The PDK used here is IHP SG13G2 with a modified .lib file: the timing, capacitance and power values were changed, while the .lef, .gds and wire RC files are unchanged. All results below are for the modified .lib, and differ from what the original PDK gives.

File: config.mk
export PLATFORM = ihp-sg13g2
export DESIGN_NAME = fwd_sel_ctrl
export DESIGN_NICKNAME = d
export VERILOG_FILES = /design/src/rtl/fwd_sel_ctrl_pkg.sv /design/src/rtl/fwd_sel_ctrl_match.sv /design/src/rtl/fwd_sel_ctrl.sv
export SDC_FILE = /design/constraint.sdc
export NUM_CORES = 1
export LEC_CHECK = 0
export BUFFER_PORTS_ARGS = -buffer_cell sg13g2_buf_2
export CAP_MARGIN = 20
export CORE_UTILIZATION = 40
export DETAILED_ROUTE_END_ITERATION = 10
export LIB_FILES = /design/modified/sg13g2_stdcell_typ_1p20V_25C.lib
export MAX_ROUTING_LAYER = Metal4
export PLACE_DENSITY_LB_ADDON = 0.08
export SETUP_SLACK_MARGIN = 0.1
export SYNTH_ARGS = -nofsm -noshare
export SYNTH_HDL_FRONTEND = slang
export SYNTH_SLANG_ARGS = --single-unit
File: constraint.sdc
create_clock -name clk -period 1.58 [get_ports clk]
set_clock_uncertainty 0.2 [all_clocks]
set_input_delay 0.316 -clock clk [delete_from_list [all_inputs] [get_ports clk]]
set_output_delay 0.316 -clock clk [all_outputs]
set_load 0.02 [all_outputs]
File: src/rtl/fwd_sel_ctrl_pkg.sv
// Shared forwarding definitions: operand-mux select encoding, default register-address width
// and the youngest-stage-wins priority helper.
package fwd_sel_ctrl_pkg;

  localparam int unsigned FWD_REG_W_DEF = 3;

  localparam logic [1:0] FWD_SEL_RF  = 2'b00;
  localparam logic [1:0] FWD_SEL_EX  = 2'b01;
  localparam logic [1:0] FWD_SEL_MEM = 2'b10;
  localparam logic [1:0] FWD_SEL_WB  = 2'b11;

  // Youngest producer wins: EX over MEM over WB.
  function automatic logic [1:0] fwd_sel_prio(input logic ex_hit, input logic mem_hit,
                                              input logic wb_hit);
    if (ex_hit)       return FWD_SEL_EX;
    else if (mem_hit) return FWD_SEL_MEM;
    else if (wb_hit)  return FWD_SEL_WB;
    else              return FWD_SEL_RF;
  endfunction

endpackage

File: src/rtl/fwd_sel_ctrl_match.sv
// Per-operand forwarding match: compares one source register against the EX/MEM/WB
// tracker entries and returns the mux select plus an EX-load hit. Honours FWD_ZERO_REG_EN.
module fwd_match
  import fwd_sel_ctrl_pkg::*;
#(
  parameter int unsigned REG_W = FWD_REG_W_DEF
) (
  input  logic             iss_vld,
  input  logic             use_x,
  input  logic [REG_W-1:0] src,
  input  logic             ex_v,
  input  logic             ex_wr,
  input  logic             ex_ld,
  input  logic [REG_W-1:0] ex_dst,
  input  logic             mem_v,
  input  logic             mem_wr,
  input  logic [REG_W-1:0] mem_dst,
  input  logic             wb_v,
  input  logic             wb_wr,
  input  logic [REG_W-1:0] wb_dst,
  output logic [1:0]       sel,
  output logic             ld_hit
);

  logic src_live;
  logic ex_hit;
  logic mem_hit;
  logic wb_hit;

`ifdef FWD_ZERO_REG_EN
  // r0 always reads as zero, so it never needs a forwarded value.
  assign src_live = iss_vld & use_x & (src != '0);
`else
  assign src_live = iss_vld & use_x;
`endif

  assign ex_hit  = src_live & ex_v  & ex_wr  & (ex_dst  == src);
  assign mem_hit = src_live & mem_v & mem_wr & (mem_dst == src);
  assign wb_hit  = src_live & wb_v  & wb_wr  & (wb_dst  == src);

  assign sel    = fwd_sel_prio(ex_hit, mem_hit, wb_hit);
  assign ld_hit = ex_hit & ex_ld;

endmodule

File: src/rtl/fwd_sel_ctrl.sv
// Operand-forwarding controller: tracks in-flight destinations through EX/MEM/WB and drives
// the ALU operand mux selects and the load-use stall. Optional macro: FWD_ZERO_REG_EN.
module fwd_sel_ctrl
  import fwd_sel_ctrl_pkg::*;
#(
  parameter int unsigned REG_W = FWD_REG_W_DEF
) (
  input  logic             clk,
  input  logic             rst_n,
  input  logic             iss_vld,
  input  logic             iss_wr,
  input  logic             iss_ld,
  input  logic [REG_W-1:0] iss_dst,
  input  logic [REG_W-1:0] src_a,
  input  logic [REG_W-1:0] src_b,
  input  logic             use_a,
  input  logic             use_b,
  input  logic             hold,
  input  logic             flush,
  output logic [1:0]       sel_a,
  output logic [1:0]       sel_b,
  output logic             ld_stall
);

  typedef struct packed {
    logic             v;
    logic             wr;
    logic             ld;
    logic [REG_W-1:0] dst;
  } ex_ent_t;

  // The load flag only matters while the producer sits in EX; MEM/WB results are ready.
  typedef struct packed {
    logic             v;
    logic             wr;
    logic [REG_W-1:0] dst;
  } ret_ent_t;

  ex_ent_t  ex_q, ex_d;
  ret_ent_t mem_q, mem_d;
  ret_ent_t wb_q, wb_d;

  logic iss_wr_eff;
  logic ld_hit_a;
  logic ld_hit_b;

`ifdef FWD_ZERO_REG_EN
  assign iss_wr_eff = iss_wr & (iss_dst != '0);
`else
  assign iss_wr_eff = iss_wr;
`endif

  fwd_match #(
    .REG_W (REG_W)
  ) u_match_a (
    .iss_vld (iss_vld),
    .use_x   (use_a),
    .src     (src_a),
    .ex_v    (ex_q.v),
    .ex_wr   (ex_q.wr),
    .ex_ld   (ex_q.ld),
    .ex_dst  (ex_q.dst),
    .mem_v   (mem_q.v),
    .mem_wr  (mem_q.wr),
    .mem_dst (mem_q.dst),
    .wb_v    (wb_q.v),
    .wb_wr   (wb_q.wr),
    .wb_dst  (wb_q.dst),
    .sel     (sel_a),
    .ld_hit  (ld_hit_a)
  );

  fwd_match #(
    .REG_W (REG_W)
  ) u_match_b (
    .iss_vld (iss_vld),
    .use_x   (use_b),
    .src     (src_b),
    .ex_v    (ex_q.v),
    .ex_wr   (ex_q.wr),
    .ex_ld   (ex_q.ld),
    .ex_dst  (ex_q.dst),
    .mem_v   (mem_q.v),
    .mem_wr  (mem_q.wr),
    .mem_dst (mem_q.dst),
    .wb_v    (wb_q.v),
    .wb_wr   (wb_q.wr),
    .wb_dst  (wb_q.dst),
    .sel     (sel_b),
    .ld_hit  (ld_hit_b)
  );

  assign ld_stall = ld_hit_a | ld_hit_b;

  always_comb begin
    ex_d  = ex_q;
    mem_d = mem_q;
    wb_d  = wb_q;
    if (!hold) begin
      wb_d  = mem_q;
      mem_d = '{v: ex_q.v, wr: ex_q.wr, dst: ex_q.dst};
      if (flush || ld_stall || !iss_vld) begin
        ex_d = '0;
      end else begin
        ex_d = '{v: 1'b1, wr: iss_wr_eff, ld: iss_ld, dst: iss_dst};
      end
    end
  end

  always_ff @(posedge clk or negedge rst_n) begin
    if (!rst_n) begin
      ex_q  <= '0;
      mem_q <= '0;
      wb_q  <= '0;
    end else begin
      ex_q  <= ex_d;
      mem_q <= mem_d;
      wb_q  <= wb_d;
    end
  end

endmodule

File: ihp-sg13g2_excerpts/config.mk
# From ihp-sg13g2/config.mk (excerpt)
# The design's config.mk overrides what is set with ?=.
export DONT_USE_CELLS += \
sg13g2_lgcp_1 \
sg13g2_sighold \
sg13g2_slgcp_1 \
sg13g2_dfrbp_2
export IO_PLACER_V ?= Metal2
export IO_PLACER_H ?= Metal3
export CORE_MARGIN ?= 17.5
export PLACE_DENSITY ?= 0.65
export MIN_ROUTING_LAYER    ?= Metal2
export MAX_ROUTING_LAYER    ?= Metal5
File: ihp-sg13g2_excerpts/tech.lef
# From ihp-sg13g2/lef/sg13g2_tech.lef (excerpt)
LAYER Metal2
  TYPE ROUTING ;
  DIRECTION VERTICAL ;
  PITCH 0.48 ;
  WIDTH 0.20 ;
END Metal2
LAYER Metal3
  TYPE ROUTING ;
  DIRECTION HORIZONTAL ;
  PITCH 0.42 ;
  WIDTH 0.20 ;
END Metal3
LAYER Metal4
  TYPE ROUTING ;
  DIRECTION VERTICAL ;
  PITCH 0.48 ;
  WIDTH 0.20 ;
END Metal4
LAYER Metal5
  TYPE ROUTING ;
  DIRECTION HORIZONTAL ;
  PITCH 0.42 ;
  WIDTH 0.20 ;
END Metal5
# From ihp-sg13g2/lef/sg13g2_stdcell.lef (excerpt)
SITE CoreSite
  CLASS CORE ;
  SIZE 0.48 BY 3.78 ;
END CoreSite
File: ihp-sg13g2_excerpts/setRC.tcl
# From ihp-sg13g2/setRC.tcl (excerpt)
# Resistance in kohm and capacitance in pF, per um of wire. Final timing uses extracted values instead.
set_layer_rc -layer Metal2 -resistance 2.53519E-03 -capacitance 1.69121E-04
set_layer_rc -layer Metal3 -resistance 1.54329E-03 -capacitance 1.82832E-04
set_layer_rc -layer Metal4 -resistance 6.31424E-04 -capacitance 1.66454E-04
set_layer_rc -layer Metal5 -resistance 6.84051E-04 -capacitance 8.57431E-05
set_wire_rc -signal -resistance 2.07259E-03 -capacitance 1.73072E-04
set_wire_rc -clock -resistance 2.48603E-03 -capacitance 1.44812E-04
File: ihp-sg13g2_excerpts/modified/cells.lib
/* modified .lib (not the original values) */
/* Excerpt of the modified library that the flow read. Cells: for some kinds of gate, the type with
   the most instances after synthesis (run 1). It also covers part of the worst setup path after
   layout (run 1). Delay tables are given for some arcs of that path, cut to the rows and columns
   near its slews and loads. The other tables are samples, cut to their first index points.
   Everything else is left out. */
/* /design/modified/sg13g2_stdcell_typ_1p20V_25C.lib (modified) */
library (sg13g2_stdcell_typ_1p20V_25C) {
  delay_model : table_lookup;
  capacitive_load_unit (1,pf);
  leakage_power_unit : "1pW";
  time_unit : "1ns";
  voltage_unit : "1V";
  nom_voltage : 1.2;
  power_lut_template (POWER_7x7ds1) {
    variable_1 : input_transition_time;
    variable_2 : total_output_net_capacitance;
  }
  lu_table_template (TIMING_DELAY_7x7ds1) {
    variable_1 : input_net_transition;
    variable_2 : total_output_net_capacitance;
  }
  power_lut_template (passive_POWER_7x1ds1) {
    variable_1 : input_transition_time;
  }
  cell (sg13g2_a21oi_1) {
    area : 9.072;
    cell_leakage_power : 139.662;
    pin (Y) {
      direction : "output";
      function : "!((A1*A2)+B1)";
      timing () {
        related_pin : "A1";
        timing_sense : negative_unate;
        timing_type : combinational;
        cell_rise (TIMING_DELAY_7x7ds1) {
          index_1 ("0.0186, 0.0966, 0.174");
          index_2 ("0.001, 0.0234");
          values ( \
            "0.0379973, 0.144749", \
            "0.0588447, 0.171041", \
            "0.0702566, 0.193146" \
          );
        }
      }
    }
    pin (A1) {
      direction : "input";
      capacitance : 0.00274267;
    }
    pin (A2) {
      direction : "input";
      capacitance : 0.00277504;
    }
    pin (B1) {
      direction : "input";
      capacitance : 0.00261924;
    }
  }
  cell (sg13g2_and4_1) {
    area : 14.5152;
    cell_leakage_power : 212.673;
    pin (X) {
      direction : "output";
      function : "(A*B*C*D)";
      timing () {
        related_pin : "D";
        timing_sense : positive_unate;
        timing_type : combinational;
        cell_rise (TIMING_DELAY_7x7ds1) {
          index_1 ("0.0966, 0.174");
          index_2 ("0.001, 0.0234");
          values ( \
            "0.144152, 0.215729", \
            "0.161806, 0.234283" \
          );
        }
      }
    }
    pin (A) {
      direction : "input";
      capacitance : 0.00215649;
    }
    pin (B) {
      direction : "input";
      capacitance : 0.00227117;
    }
    pin (C) {
      direction : "input";
      capacitance : 0.00226698;
    }
    pin (D) {
      direction : "input";
      capacitance : 0.00227423;
    }
  }
  cell (sg13g2_buf_2) {
    area : 9.072;
    pin (X) {
      direction : "output";
      function : "A";
      timing () {
        related_pin : "A";
        timing_sense : positive_unate;
        timing_type : combinational;
        cell_fall (TIMING_DELAY_7x7ds1) {
          index_1 ("0.0186, 0.0966, 0.174");
          index_2 ("0.001, 0.0468, 0.078");
          values ( \
            "0.0708153, 0.142179, 0.182939", \
            "0.112901, 0.185773, 0.226632", \
            "0.140571, 0.215652, 0.256688" \
          );
        }
      }
    }
    pin (A) {
      direction : "input";
      capacitance : 0.00220018;
    }
  }
  cell (sg13g2_buf_8) {
    area : 23.5872;
    cell_leakage_power : 858.936;
    pin (X) {
      direction : "output";
      function : "A";
    }
    pin (A) {
      direction : "input";
      capacitance : 0.00719526;
    }
  }
  cell (sg13g2_dfrbpq_1) {
    area : 48.9888;
    cell_leakage_power : 393.097;
    pin (Q) {
      direction : "output";
      function : "IQ";
      timing () {
        related_pin : "CLK";
        timing_sense : non_unate;
        timing_type : rising_edge;
        cell_rise (TIMING_DELAY_7x7ds1) {
          index_1 ("0.0186, 0.0966, 0.174");
          index_2 ("0.001, 0.0234");
          values ( \
            "0.167254, 0.237065", \
            "0.207455, 0.277881", \
            "0.234921, 0.305218" \
          );
        }
      }
    }
    pin (CLK) {
      direction : "input";
      capacitance : 0.00188338;
      internal_power () {
        rise_power (passive_POWER_7x1ds1) {
          index_1 ("0.0186, 0.0966");
          values ( \
            "0.0082851, 0.00799537" \
          );
        }
      }
    }
    pin (D) {
      direction : "input";
      capacitance : 0.000965342;
    }
    pin (RESET_B) {
      direction : "input";
      capacitance : 0.00345893;
    }
    ff (IQ,IQN) {
      clear : "RESET_B'";
      clocked_on : "CLK";
      next_state : "D";
    }
  }
  cell (sg13g2_inv_1) {
    area : 5.4432;
    cell_leakage_power : 81.2741;
    pin (Y) {
      direction : "output";
      function : "!(A)";
      timing () {
        related_pin : "A";
        timing_sense : negative_unate;
        timing_type : combinational;
        cell_rise (TIMING_DELAY_7x7ds1) {
          index_1 ("0.0186, 0.0966");
          index_2 ("0.001, 0.0234, 0.039");
          values ( \
            "0.0215929, 0.0891417, 0.134544", \
            "0.0418251, 0.133748, 0.180959" \
          );
        }
      }
    }
    pin (A) {
      direction : "input";
      capacitance : 0.00197854;
    }
  }
  cell (sg13g2_mux2_1) {
    area : 18.144;
    cell_leakage_power : 204.461;
    pin (X) {
      direction : "output";
      function : "(!S*A0)+(S*A1)";
      timing () {
        related_pin : "A0";
        timing_sense : positive_unate;
        timing_type : combinational;
        cell_rise (TIMING_DELAY_7x7ds1) {
          index_1 ("0.0186, 0.0966");
          index_2 ("0.001, 0.0234");
          values ( \
            "0.074652, 0.141382", \
            "0.108209, 0.175254" \
          );
        }
      }
      internal_power () {
        related_pin : "S";
        rise_power (POWER_7x7ds1) {
          index_1 ("0.0186, 0.0966, 0.174");
          index_2 ("0.001, 0.0234");
          values ( \
            "0.0087137, 0.00907908", \
            "0.00862601, 0.00897286", \
            "0.00859606, 0.00887494" \
          );
        }
      }
    }
    pin (A0) {
      direction : "input";
      capacitance : 0.00191858;
    }
    pin (A1) {
      direction : "input";
      capacitance : 0.00199038;
    }
    pin (S) {
      direction : "input";
      capacitance : 0.00348471;
    }
  }
  cell (sg13g2_nand2_1) {
    area : 7.2576;
    cell_leakage_power : 93.4324;
    pin (Y) {
      direction : "output";
      function : "!(A*B)";
      timing () {
        related_pin : "A";
        timing_sense : negative_unate;
        timing_type : combinational;
        cell_fall (TIMING_DELAY_7x7ds1) {
          index_1 ("0.0186, 0.0966, 0.174");
          index_2 ("0.001, 0.0234");
          values ( \
            "0.022009, 0.0906237", \
            "0.0386398, 0.120887", \
            "0.0480141, 0.146875" \
          );
        }
      }
    }
    pin (A) {
      direction : "input";
      capacitance : 0.00196243;
    }
    pin (B) {
      direction : "input";
      capacitance : 0.00202512;
    }
  }
  cell (sg13g2_nor2_1) {
    area : 7.2576;
    pin (Y) {
      direction : "output";
      function : "!(A+B)";
      timing () {
        related_pin : "A";
        timing_sense : negative_unate;
        timing_type : combinational;
        cell_rise (TIMING_DELAY_7x7ds1) {
          index_1 ("0.0186, 0.0966");
          index_2 ("0.001, 0.0234");
          values ( \
            "0.0461427, 0.190209", \
            "0.0721717, 0.224444" \
          );
        }
      }
    }
    pin (A) {
      direction : "input";
      capacitance : 0.00252376;
    }
    pin (B) {
      direction : "input";
      capacitance : 0.00242282;
    }
  }
  cell (sg13g2_nor3_1) {
    area : 9.072;
    cell_leakage_power : 116.953;
    pin (Y) {
      direction : "output";
      function : "!(A+B+C)";
    }
    pin (A) {
      direction : "input";
      capacitance : 0.00249911;
    }
    pin (B) {
      direction : "input";
      capacitance : 0.00250848;
    }
    pin (C) {
      direction : "input";
      capacitance : 0.00240597;
    }
  }
  cell (sg13g2_o21ai_1) {
    area : 9.072;
    cell_leakage_power : 181.095;
    pin (Y) {
      direction : "output";
      function : "!((A1+A2)*B1)";
      timing () {
        related_pin : "A1";
        timing_sense : negative_unate;
        timing_type : combinational;
        cell_fall (TIMING_DELAY_7x7ds1) {
          index_1 ("0.0186, 0.0966");
          index_2 ("0.001, 0.0234");
          values ( \
            "0.0481964, 0.147039", \
            "0.0761407, 0.183617" \
          );
        }
      }
    }
    pin (A1) {
      direction : "input";
      capacitance : 0.00320297;
    }
    pin (A2) {
      direction : "input";
      capacitance : 0.00317357;
    }
    pin (B1) {
      direction : "input";
      capacitance : 0.00304915;
    }
  }
  cell (sg13g2_xnor2_1) {
    area : 14.5152;
    cell_leakage_power : 198.662;
    pin (Y) {
      direction : "output";
      function : "!(A^B)";
      timing () {
        related_pin : "A";
        timing_sense : non_unate;
        timing_type : combinational;
        cell_rise (TIMING_DELAY_7x7ds1) {
          index_1 ("0.0186, 0.0966, 0.174");
          index_2 ("0.001, 0.0234");
          values ( \
            "0.0538521, 0.184551", \
            "0.0811184, 0.216397", \
            "0.0980567, 0.243903" \
          );
        }
      }
      internal_power () {
        related_pin : "B";
        rise_power (POWER_7x7ds1) {
          index_1 ("0.0186, 0.0966");
          index_2 ("0.001, 0.0234, 0.039");
          values ( \
            "0.00882967, 0.00879298, 0.00859265", \
            "0.00845539, 0.00863038, 0.00858786" \
          );
        }
      }
    }
    pin (A) {
      direction : "input";
      capacitance : 0.00399147;
    }
    pin (B) {
      direction : "input";
      capacitance : 0.0036127;
    }
  }
}
The following results are with the modified .lib, not the original.
# == Cells and area after synthesis (run 1), for the excerpt's cell types ==
# synth_cells_by_type
cell,count,area_um2
dfrbpq_1,16,783.8
xnor2_1,16,232.2
nand2_1,15,108.9
mux2_1,9,163.3
o21ai_1,8,72.6
inv_1,5,27.2
and4_1,4,58.1
nor3_1,3,27.2
a21oi_1,2,18.1
nor2_1,2,14.5
buf_8,1,23.6
other types (6),11,132.5
all cells,92,1662.0

# == Slew, load and delay along the final worst setup path (run 1) ==
# Extracted parasitics: loads include the wires, and delays are computed at the effective capacitance, not at the whole load.
# layout_path_start
path_kind,flip-flop to output port
launch_clock_arrival_ns,0.2152
# layout_path_arcs
cell,pins,edges,input_wire_delay_ns,in_slew_ns,fanout,load_cap_pF,arc_delay_ns
dfrbpq_1,CLK -> Q,rise -> rise,0.0000,0.0628,3,0.0112,0.2221
nand2_1,A -> Y,rise -> fall,0.0001,0.0586,2,0.0089,0.0572
nor2_1,A -> Y,fall -> rise,0.0001,0.0484,2,0.0092,0.1096
and4_1,D -> X,rise -> rise,0.0001,0.1042,1,0.0039,0.1551
o21ai_1,A1 -> Y,rise -> fall,0.0000,0.0365,1,0.0030,0.0637
buf_2,A -> X,fall -> fall,0.0000,0.0408,1,0.0231,0.1172
# layout_capture
arrival_ns,0.9408
required_time_ns,1.0640
slack_ns,0.1232

The following results are with the modified .lib, not the original.
==> out/qor.json, run 1 <==
{
  "status": "completed",
  "type_of_origin_of_the_critical_path": "flop",
  "detail_route.vias_per_cell": 5.67,
  "cts-hold-fix-buffers": 0,
  "syn_area_um2": 1660,
  "firstDrtPassIters": 3,
  "final-setup-viol-count": 0,
  "buffer_ports.inserted": 22,
  "synth_cell_types": 17,
  "std_cell_rows": 16,
  "cp-end-kind": "output port",
  "setup_tns_ns": 0,
  "final_min_period_over_clock_period_pct": 92.2,
  "n_tap_cell": 0,
  "worst_hold_startpoint": "iss_dst[2]",
  "yosys.area.top_type": "sg13g2_dfrbpq_1",
  "design.die.area_um2": 9890,
  "tritoncts.num_buffers": 5,
  "r2r_start": "ex_q[4]",
  "worst_r2r_path_depth": 5,
  "grt_antenna_before_repair": 0,
  "rsz0062_at_grt": "yes",
  "regToRegEndpoint": "ex_q[0]",
  "net-switching-power_mw": 0.125,
  "wire_length_on_metal2_mm": 1.74,
  "max_cap_viol_count": 0,
  "postSynthCellCount": 92,
  "seq_area_frac_synth_pct": 47.2,
  "fmax_mhz": 686,
  "global_route.usage.total_pct": 7.13,
  "drv_slew": 0,
  "insertion_delay_to_the_later_sink_of_the_worst_skew_pair_ns": 0.22,
  "synth.top_cells.by_area": "sg13g2_dfrbpq_1 (47%), sg13g2_xnor2_1 (14%), sg13g2_mux2_1 (9.8%), sg13g2_nand2_1 (6.6%), sg13g2_o21ai_1 (4.4%)",
  "core-area_um2": 3860,
  "clock_tree.buffer_depth": 2,
  "worst_setup_hold_path_clk_slew_ns": 0.06,
  "hold_depth": 3,
  "final_nets": 143,
  "timing.final.ws_setup_ns": 0.123,
  "cts_max_level": 2,
  "synth_top_area_share_pct": 47.2,
  "most_common_library_cells_after_synthesis": "sg13g2_dfrbpq_1 (16), sg13g2_xnor2_1 (16), sg13g2_nand2_1 (15)",
  "clkPwrFrac_pct": 19.6,
  "synthFlopType": "sg13g2_dfrbpq_1",
  "detail-route-antenna-nets": 0,
  "top_level_ports": 23,
  "tritoncts": "built",
  "layout-drive-gt1-share_pct": 30.1,
  "cell_internal_pwr_mw": 0.546,
  "worst_ep_arrival_time_ns": 0.94,
  "yosysWarningCount": 1,
  "tritoncts_num_sinks": 16,
  "worst-r2r-setup-slack_ns": 0.38,
  "first_global_vias": 800,
  "hold_path_class": "in2reg",
  "ys_ff_latch": 16,
  "hold_path_end": "ex_q[2]",
  "place.gp.congestion": 0.607,
  "antenna_cells": 0,
  "avg_synthesized_cell_area_um2": 18.1,
  "dp_slack_ns": 0.105,
  "p_sw_share_pct": 18.6,
  "relSlewSlack_pct": 87.8,
  "effective_utilization_at_floorplan_pct": 43.0,
  "grt_max_degree": 9,
  "half_perimeter_wire_length_of_the_detailed_placement_result_mm": 2.48,
  "drv_fanout": 0,
  "detail_route.drc_violations": 0,
  "postRouteWirelength_mm": 3.11,
  "share_seq_of_total_power_pct": 68.1,
  "critPathRequiredTime_ns": 1.06,
  "worst_ir_drop_vdd_mv": 2.70,
  "globalRouteOverflowTotal": 0,
  "drtIter0Drc": 45,
  "wl_metal3_mm": 1.35,
  "worst-slew-pin-transition_ns": 0.306,
  "top_signal_layer_used": "Metal4",
  "static-leakage-power_nw": 146,
  "power-per-cell-area_nw_per_um2": 340,
  "critical_path_peak_fanout": 3,
  "mappedNetlistNets": 110,
  "p_comb_share_pct": 12.3,
  "finalPower_mw": 0.671,
  "flow.area_growth_from_synthesis_pct": 18.8,
  "detailroute.via_count": 698,
  "routedWlPerCell_um": 25.3,
  "die-height_um": 99.5,
  "min_period_ns": 1.46,
  "path_class": "reg2out",
  "grt_first_pass_wirelength_mm": 5.12,
  "critPathLaunch": "mem_q[4]",
  "cts.root.buffer_cell": "sg13g2_buf_2",
  "hold_violations": 0,
  "die_outline_width_um": 99.5,
  "fin_hold_ws_ns": 0.0747,
  "wl_metal4_um": 22
}
## layout by cell type, fill, tap and decap left out, drive strengths merged
cell type and instances:
buf 33, xnor2 16, dfrbpq 16, nand2 15
mux2 10, o21ai 8, inv 5, and4 4
nand4 4, nor3 3, a21oi 3, xor2 2
nand3 2, nor2 2
## area by class of cell
cell class                 instances  area, µm²
fill                             231       1890
sequential                        16        795
clock buffer                       5       45.4
multi-input combinational         69        835
timing repair buffer              28        272
inverter                           5       27.2
## metrics by stage
step,utilization (%),std cells,area (µm²)
final,51.1,123,1970
after CTS,50.1,123,1940
after global routing,51.1,123,1970
after global placement,48.4,117,1870
after floorplan,-,92,1660
after detailed placement,48.4,117,1870
## power groups by stage
stage	sequential [mW]	clock [mW]	combinational (mW)
3_5_place_dp	0.462	0	0.0792
3_3_place_gp	0.462	0	0.0770
4_1_cts	0.455	0.136	0.0824
6_report	0.457	0.132	0.0824
2_1_floorplan	0.456	0	0.0523
5_1_grt	0.459	0.152	0.0918
## flip-flops by register name, indices dropped and copies added, names as in the netlist
name,cells
mem_q,5
wb_q,5
ex_q,6
## critical path, cell delays in order, from the launching register on
cell,delay [ns]
sg13g2_dfrbpq_1,0.22
sg13g2_nand2_1,0.06
sg13g2_nor2_1,0.11
sg13g2_and4_1,0.16
sg13g2_o21ai_1,0.06
sg13g2_buf_2,0.12
## how the worst max path moves through the flow
stage	to	slack [ns]	cells after the start
3_5_place_dp	sel_b[0]	0.10	6
2_1_floorplan	sel_b[0]	0.26	4
3_3_place_gp	sel_b[0]	0.12	6
4_1_cts	sel_b[0]	0.10	5
5_1_grt	sel_b[0]	0.01	5
6_report	sel_a[0]	0.12	5
## layer usage
layer,GRT usage [%],vias up
Metal3,7.90,8
Metal5,-,-
Metal4,0,0
Metal2,13.2,300
Metal1,-,390
## kinds of logic (layout without fill, tap and decap cells)
family	count (synthesis)	in the layout	share of synthesized area (%)
AOI/OAI and AO/OA	11	11	6.33
xor gates and xnor gates	18	18	15.7
buffers and inverters	7	38	3.49
DFF	16	16	47.2
muxes	10	10	11.0
and+or+nand+nor	30	30	16.3
## what timing repair did
action                                  4_1_cts  5_1_grt
cloned                                        0        0
endpoints found under the setup margin        3        5
setup buffers                                 1        0
pin swaps                                     3        4
resized for setup                             3        7
(Power assumes the default switching activity.)
==> inputs of run 2 (changes only) <==
--- a/config.mk
+++ b/config.mk
@@ -12,6 +12,7 @@
 export LIB_FILES = /design/modified/sg13g2_stdcell_typ_1p20V_25C.lib
 export MAX_ROUTING_LAYER = Metal4
 export PLACE_DENSITY_LB_ADDON = 0.08
+export REMOVE_ABC_BUFFERS = 1
 export SETUP_SLACK_MARGIN = 0.1
 export SYNTH_ARGS = -nofsm -noshare
 export SYNTH_HDL_FRONTEND = slang
The following results are with the modified .lib, not the original.
==> run 2 against run 1 <==
Compared with the run above: utilization grew 0.52 points; clock-buffer cell count unchanged; sequential power about the same; register-to-register slack is essentially flat; maximum frequency down 0.50%; combinational power grew 2%; clock power decreased by 7%; worst setup slack worse by 0.0073 ns; wire length up 0.58%; critical path depth decreased by 1; largest cell class unchanged.
==> out/qor.json, run 2 (synthesis results as in run 1) <==
{
  "worst-r2r-setup-slack": {"value": 0.38, "unit": "ns", "change": "about the same"},
  "worst_ir_drop_vdd": {"value": 3.05, "unit": "mV", "change": "+13%"},
  "detail_route.vias_per_cell": {"value": 5.68, "change": "+0.14%"},
  "worst_ep_arrival_time": {"value": 0.95, "unit": "ns", "change": "about the same"},
  "buffer_ports.inserted": {"value": 22, "change": "unchanged"},
  "detail-route-antenna-nets": {"value": 0, "change": "unchanged"},
  "insertion_delay_to_the_later_sink_of_the_worst_skew_pair": {"value": 0.21, "unit": "ns", "change": "about the same"},
  "type_of_origin_of_the_critical_path": "flop",
  "drv_fanout": {"value": 0, "change": "unchanged"},
  "layout-drive-gt1-share": {"value": 32.5, "unit": "%", "change": "+2.5 points"},
  "critical_path_peak_fanout": {"value": 4, "change": "+1"},
  "power-per-cell-area": {"value": 334, "unit": "nW/µm²", "change": "-1.9%"},
  "cts_max_level": {"value": 2, "change": "unchanged"},
  "worst-slew-pin-transition": {"value": 0.282, "unit": "ns", "change": "-0.0249 ns"},
  "fmax": {"value": 683, "unit": "MHz", "change": "-0.50%"},
  "rsz0062_at_grt": "yes",
  "tritoncts_num_sinks": {"value": 16, "change": "unchanged"},
  "final_nets": {"value": 146, "change": "+2.1%"},
  "hold_violations": {"value": 0, "change": "unchanged"},
  "status": "completed",
  "setup_tns": {"value": 0, "unit": "ns", "change": "unchanged"},
  "cts.root.buffer_cell": "sg13g2_buf_2",
  "tritoncts": "built",
  "die_outline_width": {"value": 99.5, "unit": "µm", "change": "unchanged"},
  "layout.cells.most_common_list": "sg13g2_buf_2 (26), sg13g2_xnor2_1 (16), sg13g2_nand2_1 (14)",
  "layout_commonest_cell": "sg13g2_buf_2",
  "wl_metal4": {"value": 3, "unit": "µm", "change": "-86%"},
  "grt_antenna_before_repair": {"value": 0, "change": "unchanged"},
  "min_period": {"value": 1.46, "unit": "ns", "change": "+0.00731 ns"},
  "relSlewSlack": {"value": 88.8, "unit": "%", "change": "+0.99 points"},
  "postRouteWirelength": {"value": 3.13, "unit": "mm", "change": "+0.58%"},
  "dpl.cell_count": {"value": 117, "change": "unchanged"},
  "max_cap_viol_count": {"value": 0, "change": "unchanged"},
  "first_global_vias": {"value": 808, "change": "+1.0%"},
  "final_min_period_over_clock_period": {"value": 92.7, "unit": "%", "change": "+0.46 points"},
  "half_perimeter_wire_length_of_the_detailed_placement_result": {"value": 2.55, "unit": "mm", "change": "+2.6%"},
  "worst_setup_hold_path_clk_slew": {"value": 0.05, "unit": "ns", "change": "about the same"},
  "global_route.usage.total": {"value": 7.17, "unit": "%", "change": "+0.046 points"},
  "detail_route.drc_violations": {"value": 0, "change": "unchanged"},
  "critPathRequiredTime": {"value": 1.06, "unit": "ns", "change": "about the same"},
  "drv_slew": {"value": 0, "change": "unchanged"},
  "top_signal_layer_used": "Metal4",
  "cts-hold-fix-buffers": {"value": 0, "change": "unchanged"},
  "largest_reg_flops": {"value": 6, "change": "unchanged"},
  "wire_length_on_metal2": {"value": 1.77, "unit": "mm", "change": "+1.3%"},
  "core-area": {"value": 3860, "unit": "µm²", "change": "unchanged"},
  "place.gp.congestion": {"value": 0.630, "change": "+3.7%"},
  "worst_r2r_path_depth": {"value": 5, "change": "unchanged"},
  "registers.top_by_ff_count": "ex_q",
  "tritoncts.num_buffers": {"value": 5, "change": "unchanged"},
  "design.die.area": {"value": 9890, "unit": "µm²", "change": "unchanged"},
  "firstDrtPassIters": {"value": 4, "change": "+1"},
  "grt_max_degree": {"value": 9, "change": "unchanged"},
  "finalNonFillerCells": {"value": 126, "change": "+2.4%"},
  "n_tap_cell": {"value": 0, "change": "unchanged"},
  "wl_metal3": {"value": 1.36, "unit": "mm", "change": "+1.0%"},
  "std_cell_rows": {"value": 16, "change": "unchanged"},
  "final-setup-viol-count": {"value": 0, "change": "unchanged"},
  "path_class": "reg2out",
  "hold_depth": {"value": 3, "change": "unchanged"},
  "effective_utilization_at_floorplan": {"value": 43.0, "unit": "%", "change": "unchanged"},
  "flow.area_growth_from_synthesis_pct": 20.0,
  "clock_tree.buffer_depth": {"value": 2, "change": "unchanged"},
  "detailroute.via_count": {"value": 716, "change": "+2.6%"},
  "drtIter0Drc": {"value": 20, "change": "-56%"},
  "die-height": {"value": 99.5, "unit": "µm", "change": "unchanged"},
  "hold_path_class": "in2reg",
  "top_level_ports": {"value": 23, "change": "unchanged"},
  "grt_first_pass_wirelength": {"value": 5.12, "unit": "mm", "change": "unchanged"},
  "static-leakage-power": {"value": 144, "unit": "nW", "change": "-1.3%"},
  "antenna_cells": {"value": 0, "change": "unchanged"},
  "largest_registers": "ex_q (6), mem_q (5), wb_q (5)",
  "globalRouteOverflowTotal": {"value": 0, "change": "unchanged"},
  "cp-end-kind": "output port",
  "routedWlPerCell": {"value": 24.8, "unit": "µm", "change": "-1.8%"}
}
run 2: timing repair:
action / 4_1_cts / 5_1_grt
gates resized for setup: 9 / 4
setup buffers: 2 / 2
setup endpoints to repair: 4 / 5
pin swaps: 3 / 3
run 2: metal layers:
metal / track usage [%] / vias to the layer above
Metal1: - / 397
Metal2: 13.3 / 315
Metal3: 7.97 / 4
Metal4: 0 / 0
Metal5: - / -
run 2: power by group:
part	switching (mW)	internal, mW
registers	0.0145	0.443
logic	0.0347	0.0495
clock network	0.0682	0.0550
run 2: per-stage QoR:
| stage | setup WS (ns) | utilization (%) | cell area, µm² | hold slack [ns] | power, mW |
|---|---|---|---|---|---|
| after floorplan | 0.265 | - | 1630 | 0.0572 | 0.503 |
| after global placement | 0.115 | 48.4 | 1870 | 0.0660 | 0.538 |
| after detailed placement | 0.0823 | 48.4 | 1870 | 0.0736 | 0.541 |
| after CTS | 0.0913 | 50.7 | 1960 | 0.0586 | 0.669 |
| after global routing | 0.0105 | 51.6 | 1990 | 0.0307 | 0.705 |
| final | 0.116 | 51.6 | 1990 | 0.0650 | 0.665 |
run 2: layout make-up:
cell class | count | area (µm²)
clock buffer | 5 | 45.4
timing repair buffer | 31 | 279
inverter | 5 | 27.2
multi-input combinational | 69 | 846
sequential | 16 | 797
fill | 233 | 1870
run 2: worst max-delay path, stage by stage (launching register included):
cell             delay, ns
sg13g2_dfrbpq_2       0.21
sg13g2_and4_1         0.14
sg13g2_nand4_1        0.16
sg13g2_o21ai_1        0.09
sg13g2_buf_2          0.14
run 2: worst paths after layout:
path | to | from
min in group asynchronous | ex_q[2] | rst_n
max | sel_b[0] | ex_q[5]
max in group asynchronous | wb_q[4] | rst_n
max reg2reg | ex_q[4] | ex_q[5]
min reg2reg | ex_q[3] | ex_q[3]
min | ex_q[2] | iss_dst[2]
==> inputs of run 3 (changes only) <==
--- a/config.mk
+++ b/config.mk
@@ -12,6 +12,7 @@
 export LIB_FILES = /design/modified/sg13g2_stdcell_typ_1p20V_25C.lib
 export MAX_ROUTING_LAYER = Metal4
 export PLACE_DENSITY_LB_ADDON = 0.08
+export RECOVER_POWER = 25
 export REMOVE_ABC_BUFFERS = 1
 export SETUP_SLACK_MARGIN = 0.1
 export SYNTH_ARGS = -nofsm -noshare
The following results are with the modified .lib, not the original.
==> run 3 against run 2 <==
Compared with the run above: sequential share of layout area about the same; die area stayed put; worst setup slack unchanged; sequential power barely moved; cell area barely moved; register-to-register slack about the same; global-route usage unchanged; worst hold slack did not move; via count did not move; sequential cell count did not move.
==> out/qor.json, run 3 (synthesis results as in run 1) <==
{
  "status": "completed",
  "worst-r2r-setup-slack": {"value": 0.38, "unit": "ns", "change": "about the same"},
  "design.die.area": {"value": 9890, "unit": "µm²", "change": "unchanged"},
  "highest_delay_cell_along_the_critical_path": "sg13g2_dfrbpq_2",
  "drtIter0Drc": {"value": 20, "change": "unchanged"},
  "clock_tree.buffer_depth": {"value": 2, "change": "unchanged"},
  "grt_max_degree": {"value": 9, "change": "unchanged"},
  "regToRegEndpoint": "ex_q[4]",
  "layout_commonest_cell": "sg13g2_buf_2",
  "worst_r2r_path_depth": {"value": 5, "change": "unchanged"},
  "hold_path_class": "in2reg",
  "cts-hold-fix-buffers": {"value": 0, "change": "unchanged"},
  "worst-slew-pin-transition": {"value": 0.282, "unit": "ns", "change": "+0.00000215 ns"},
  "worst_ep_arrival_time": {"value": 0.95, "unit": "ns", "change": "about the same"},
  "wl_metal4": {"value": 3, "unit": "µm", "change": "unchanged"},
  "globalRouteOverflowTotal": {"value": 0, "change": "unchanged"},
  "flow.area_growth_from_synthesis": {"value": 19.9, "unit": "%", "change": "about the same"},
  "detail_route.drc_violations": {"value": 0, "change": "unchanged"},
  "layout-drive-gt1-share": {"value": 31.7, "unit": "%", "change": "-0.79 points"},
  "cts.root.buffer_cell": "sg13g2_buf_2",
  "max_cap_viol_count": {"value": 0, "change": "unchanged"},
  "static-leakage-power": {"value": 144, "unit": "nW", "change": "+0.26%"},
  "hold_violations": {"value": 0, "change": "unchanged"},
  "antenna_cells": {"value": 0, "change": "unchanged"},
  "tritoncts": "built",
  "crit_family": "simple AND/OR/NAND/NOR gates",
  "first_global_vias": {"value": 808, "change": "unchanged"},
  "largest_registers": "ex_q (6), mem_q (5), wb_q (5)",
  "worst_ir_drop_vdd": {"value": 3.05, "unit": "mV", "change": "about the same"},
  "relSlewSlack": {"value": 88.8, "unit": "%", "change": "about the same"},
  "buffer_ports.inserted": {"value": 22, "change": "unchanged"},
  "critical_path_peak_fanout": {"value": 4, "change": "unchanged"},
  "top_level_ports": {"value": 23, "change": "unchanged"},
  "critPathMaxStageDelay": {"value": 0.21, "unit": "ns", "change": "about the same"},
  "crit_path_end": "sel_b[0]",
  "worst-path-buf-inv": {"value": 1, "change": "unchanged"},
  "routedWlPerCell": {"value": 24.8, "unit": "µm", "change": "about the same"},
  "worst_setup_hold_path_clk_slew": {"value": 0.05, "unit": "ns", "change": "about the same"},
  "drv_fanout": {"value": 0, "change": "unchanged"},
  "power-per-cell-area": {"value": 334, "unit": "nW/µm²", "change": "about the same"},
  "cts_max_level": {"value": 2, "change": "unchanged"},
  "die-height": {"value": 99.5, "unit": "µm", "change": "unchanged"},
  "place.gp.congestion": {"value": 0.630, "change": "unchanged"},
  "r2r_start": "ex_q[5]",
  "grt_first_pass_wirelength": {"value": 5.12, "unit": "mm", "change": "unchanged"},
  "firstDrtPassIters": {"value": 4, "change": "unchanged"},
  "critPathRequiredTime": {"value": 1.06, "unit": "ns", "change": "about the same"},
  "tritoncts_num_sinks": {"value": 16, "change": "unchanged"},
  "drv_slew": {"value": 0, "change": "unchanged"},
  "rsz0062_at_grt": "yes",
  "detailroute.via_count": {"value": 716, "change": "unchanged"},
  "global_route.usage.total": {"value": 7.17, "unit": "%", "change": "unchanged"},
  "die_outline_width": {"value": 99.5, "unit": "µm", "change": "unchanged"},
  "grt_antenna_before_repair": {"value": 0, "change": "unchanged"},
  "postRouteWirelength": {"value": 3.13, "unit": "mm", "change": "about the same"},
  "type_of_origin_of_the_critical_path": "flop",
  "effective_utilization_at_floorplan": {"value": 43.0, "unit": "%", "change": "unchanged"},
  "finalPower": {"value": 0.665, "unit": "mW", "change": "about the same"},
  "layout.cells.most_common_list": "sg13g2_buf_2 (25), sg13g2_xnor2_1 (16), sg13g2_nand2_1 (14)",
  "final_nets": {"value": 146, "change": "unchanged"},
  "half_perimeter_wire_length_of_the_detailed_placement_result": {"value": 2.55, "unit": "mm", "change": "unchanged"},
  "core-area": {"value": 3860, "unit": "µm²", "change": "unchanged"},
  "final_min_period_over_clock_period": {"value": 92.7, "unit": "%", "change": "unchanged"},
  "largest_reg_flops": {"value": 6, "change": "unchanged"},
  "path_class": "reg2out",
  "std_cell_rows": {"value": 16, "change": "unchanged"},
  "registers.top_by_ff_count": "ex_q",
  "tritoncts.num_buffers": {"value": 5, "change": "unchanged"},
  "critPathLaunch": "ex_q[5]",
  "cp_num_cells": {"value": 4, "change": "unchanged"},
  "critical_path.cell_chain": "and4_1 > nand4_1 > o21ai_1 > buf_2",
  "wl_metal3": {"value": 1.36, "unit": "mm", "change": "-0.22%"},
  "setup_tns": {"value": 0, "unit": "ns", "change": "unchanged"},
  "detail_route.vias_per_cell": {"value": 5.68, "change": "unchanged"},
  "detail-route-antenna-nets": {"value": 0, "change": "unchanged"},
  "insertion_delay_to_the_later_sink_of_the_worst_skew_pair": {"value": 0.21, "unit": "ns", "change": "about the same"},
  "min_period": {"value": 1.46, "unit": "ns", "change": "unchanged"},
  "n_tap_cell": {"value": 0, "change": "unchanged"},
  "fmax": {"value": 683, "unit": "MHz", "change": "unchanged"},
  "cp-end-kind": "output port",
  "final-setup-viol-count": {"value": 0, "change": "unchanged"},
  "wire_length_on_metal2": {"value": 1.77, "unit": "mm", "change": "about the same"}
}
==> run 3: worst reg2reg max path: stages (launching register included) <==
cell and delay, ns:
sg13g2_dfrbpq_2 0.21, sg13g2_and4_1 0.14, sg13g2_nand4_1 0.16, sg13g2_a21oi_2 0.10, sg13g2_buf_1 0.17, sg13g2_o21ai_1 0.09
==> run 3: how the worst min path moves through the flow <==
stage | from | endpoint | cells after the start
finish | iss_dst[2] | ex_q[2] | 3
global route | iss_ld | ex_q[3] | 3
CTS | iss_dst[2] | ex_q[2] | 3
detailed placement | ex_q[3] | ex_q[3] | 2
global placement | ex_q[3] | ex_q[3] | 2
floorplan | ex_q[3] | ex_q[3] | 2
==> run 3: repair_timing <==
action,in CTS,in global routing
endpoints found under the setup margin,4,5
pin swaps,3,3
setup buffers,2,2
gates resized for setup,9,4
==> run 3: per-layer routing <==
metal	track usage, %	part of all wire (%)
Metal2	13.3	56
Metal3	7.97	43
Metal4	0	0.096
Metal5	-	0
==> run 3: power by group <==
| group | switching [mW] | internal, mW |
|---|---|---|
| Sequential | 0.0145 | 0.443 |
| Clock | 0.0682 | 0.0550 |
| Combinational | 0.0347 | 0.0492 |
| Total | 0.117 | 0.547 |
==> run 3: layout make-up <==
class,instances,area [µm²]
clock buffer,5,45.4
timing repair buffer,31,278
fill,232,1870
inverter,5,27.2
sequential,16,797
multi-input combinational,69,846
==> run 3: stage by stage <==
stage	util [%]	instances	instance area [µm²]	setup WS, ns	hold WS, ns
2_1_floorplan	-	90	1630	0.265	0.0572
3_3_place_gp	48.4	117	1870	0.115	0.0660
3_5_place_dp	48.4	117	1870	0.0823	0.0736
4_1_cts	50.7	124	1960	0.0913	0.0586
5_1_grt	51.6	126	1990	0.0105	0.0307
6_report	51.6	126	1990	0.116	0.0650
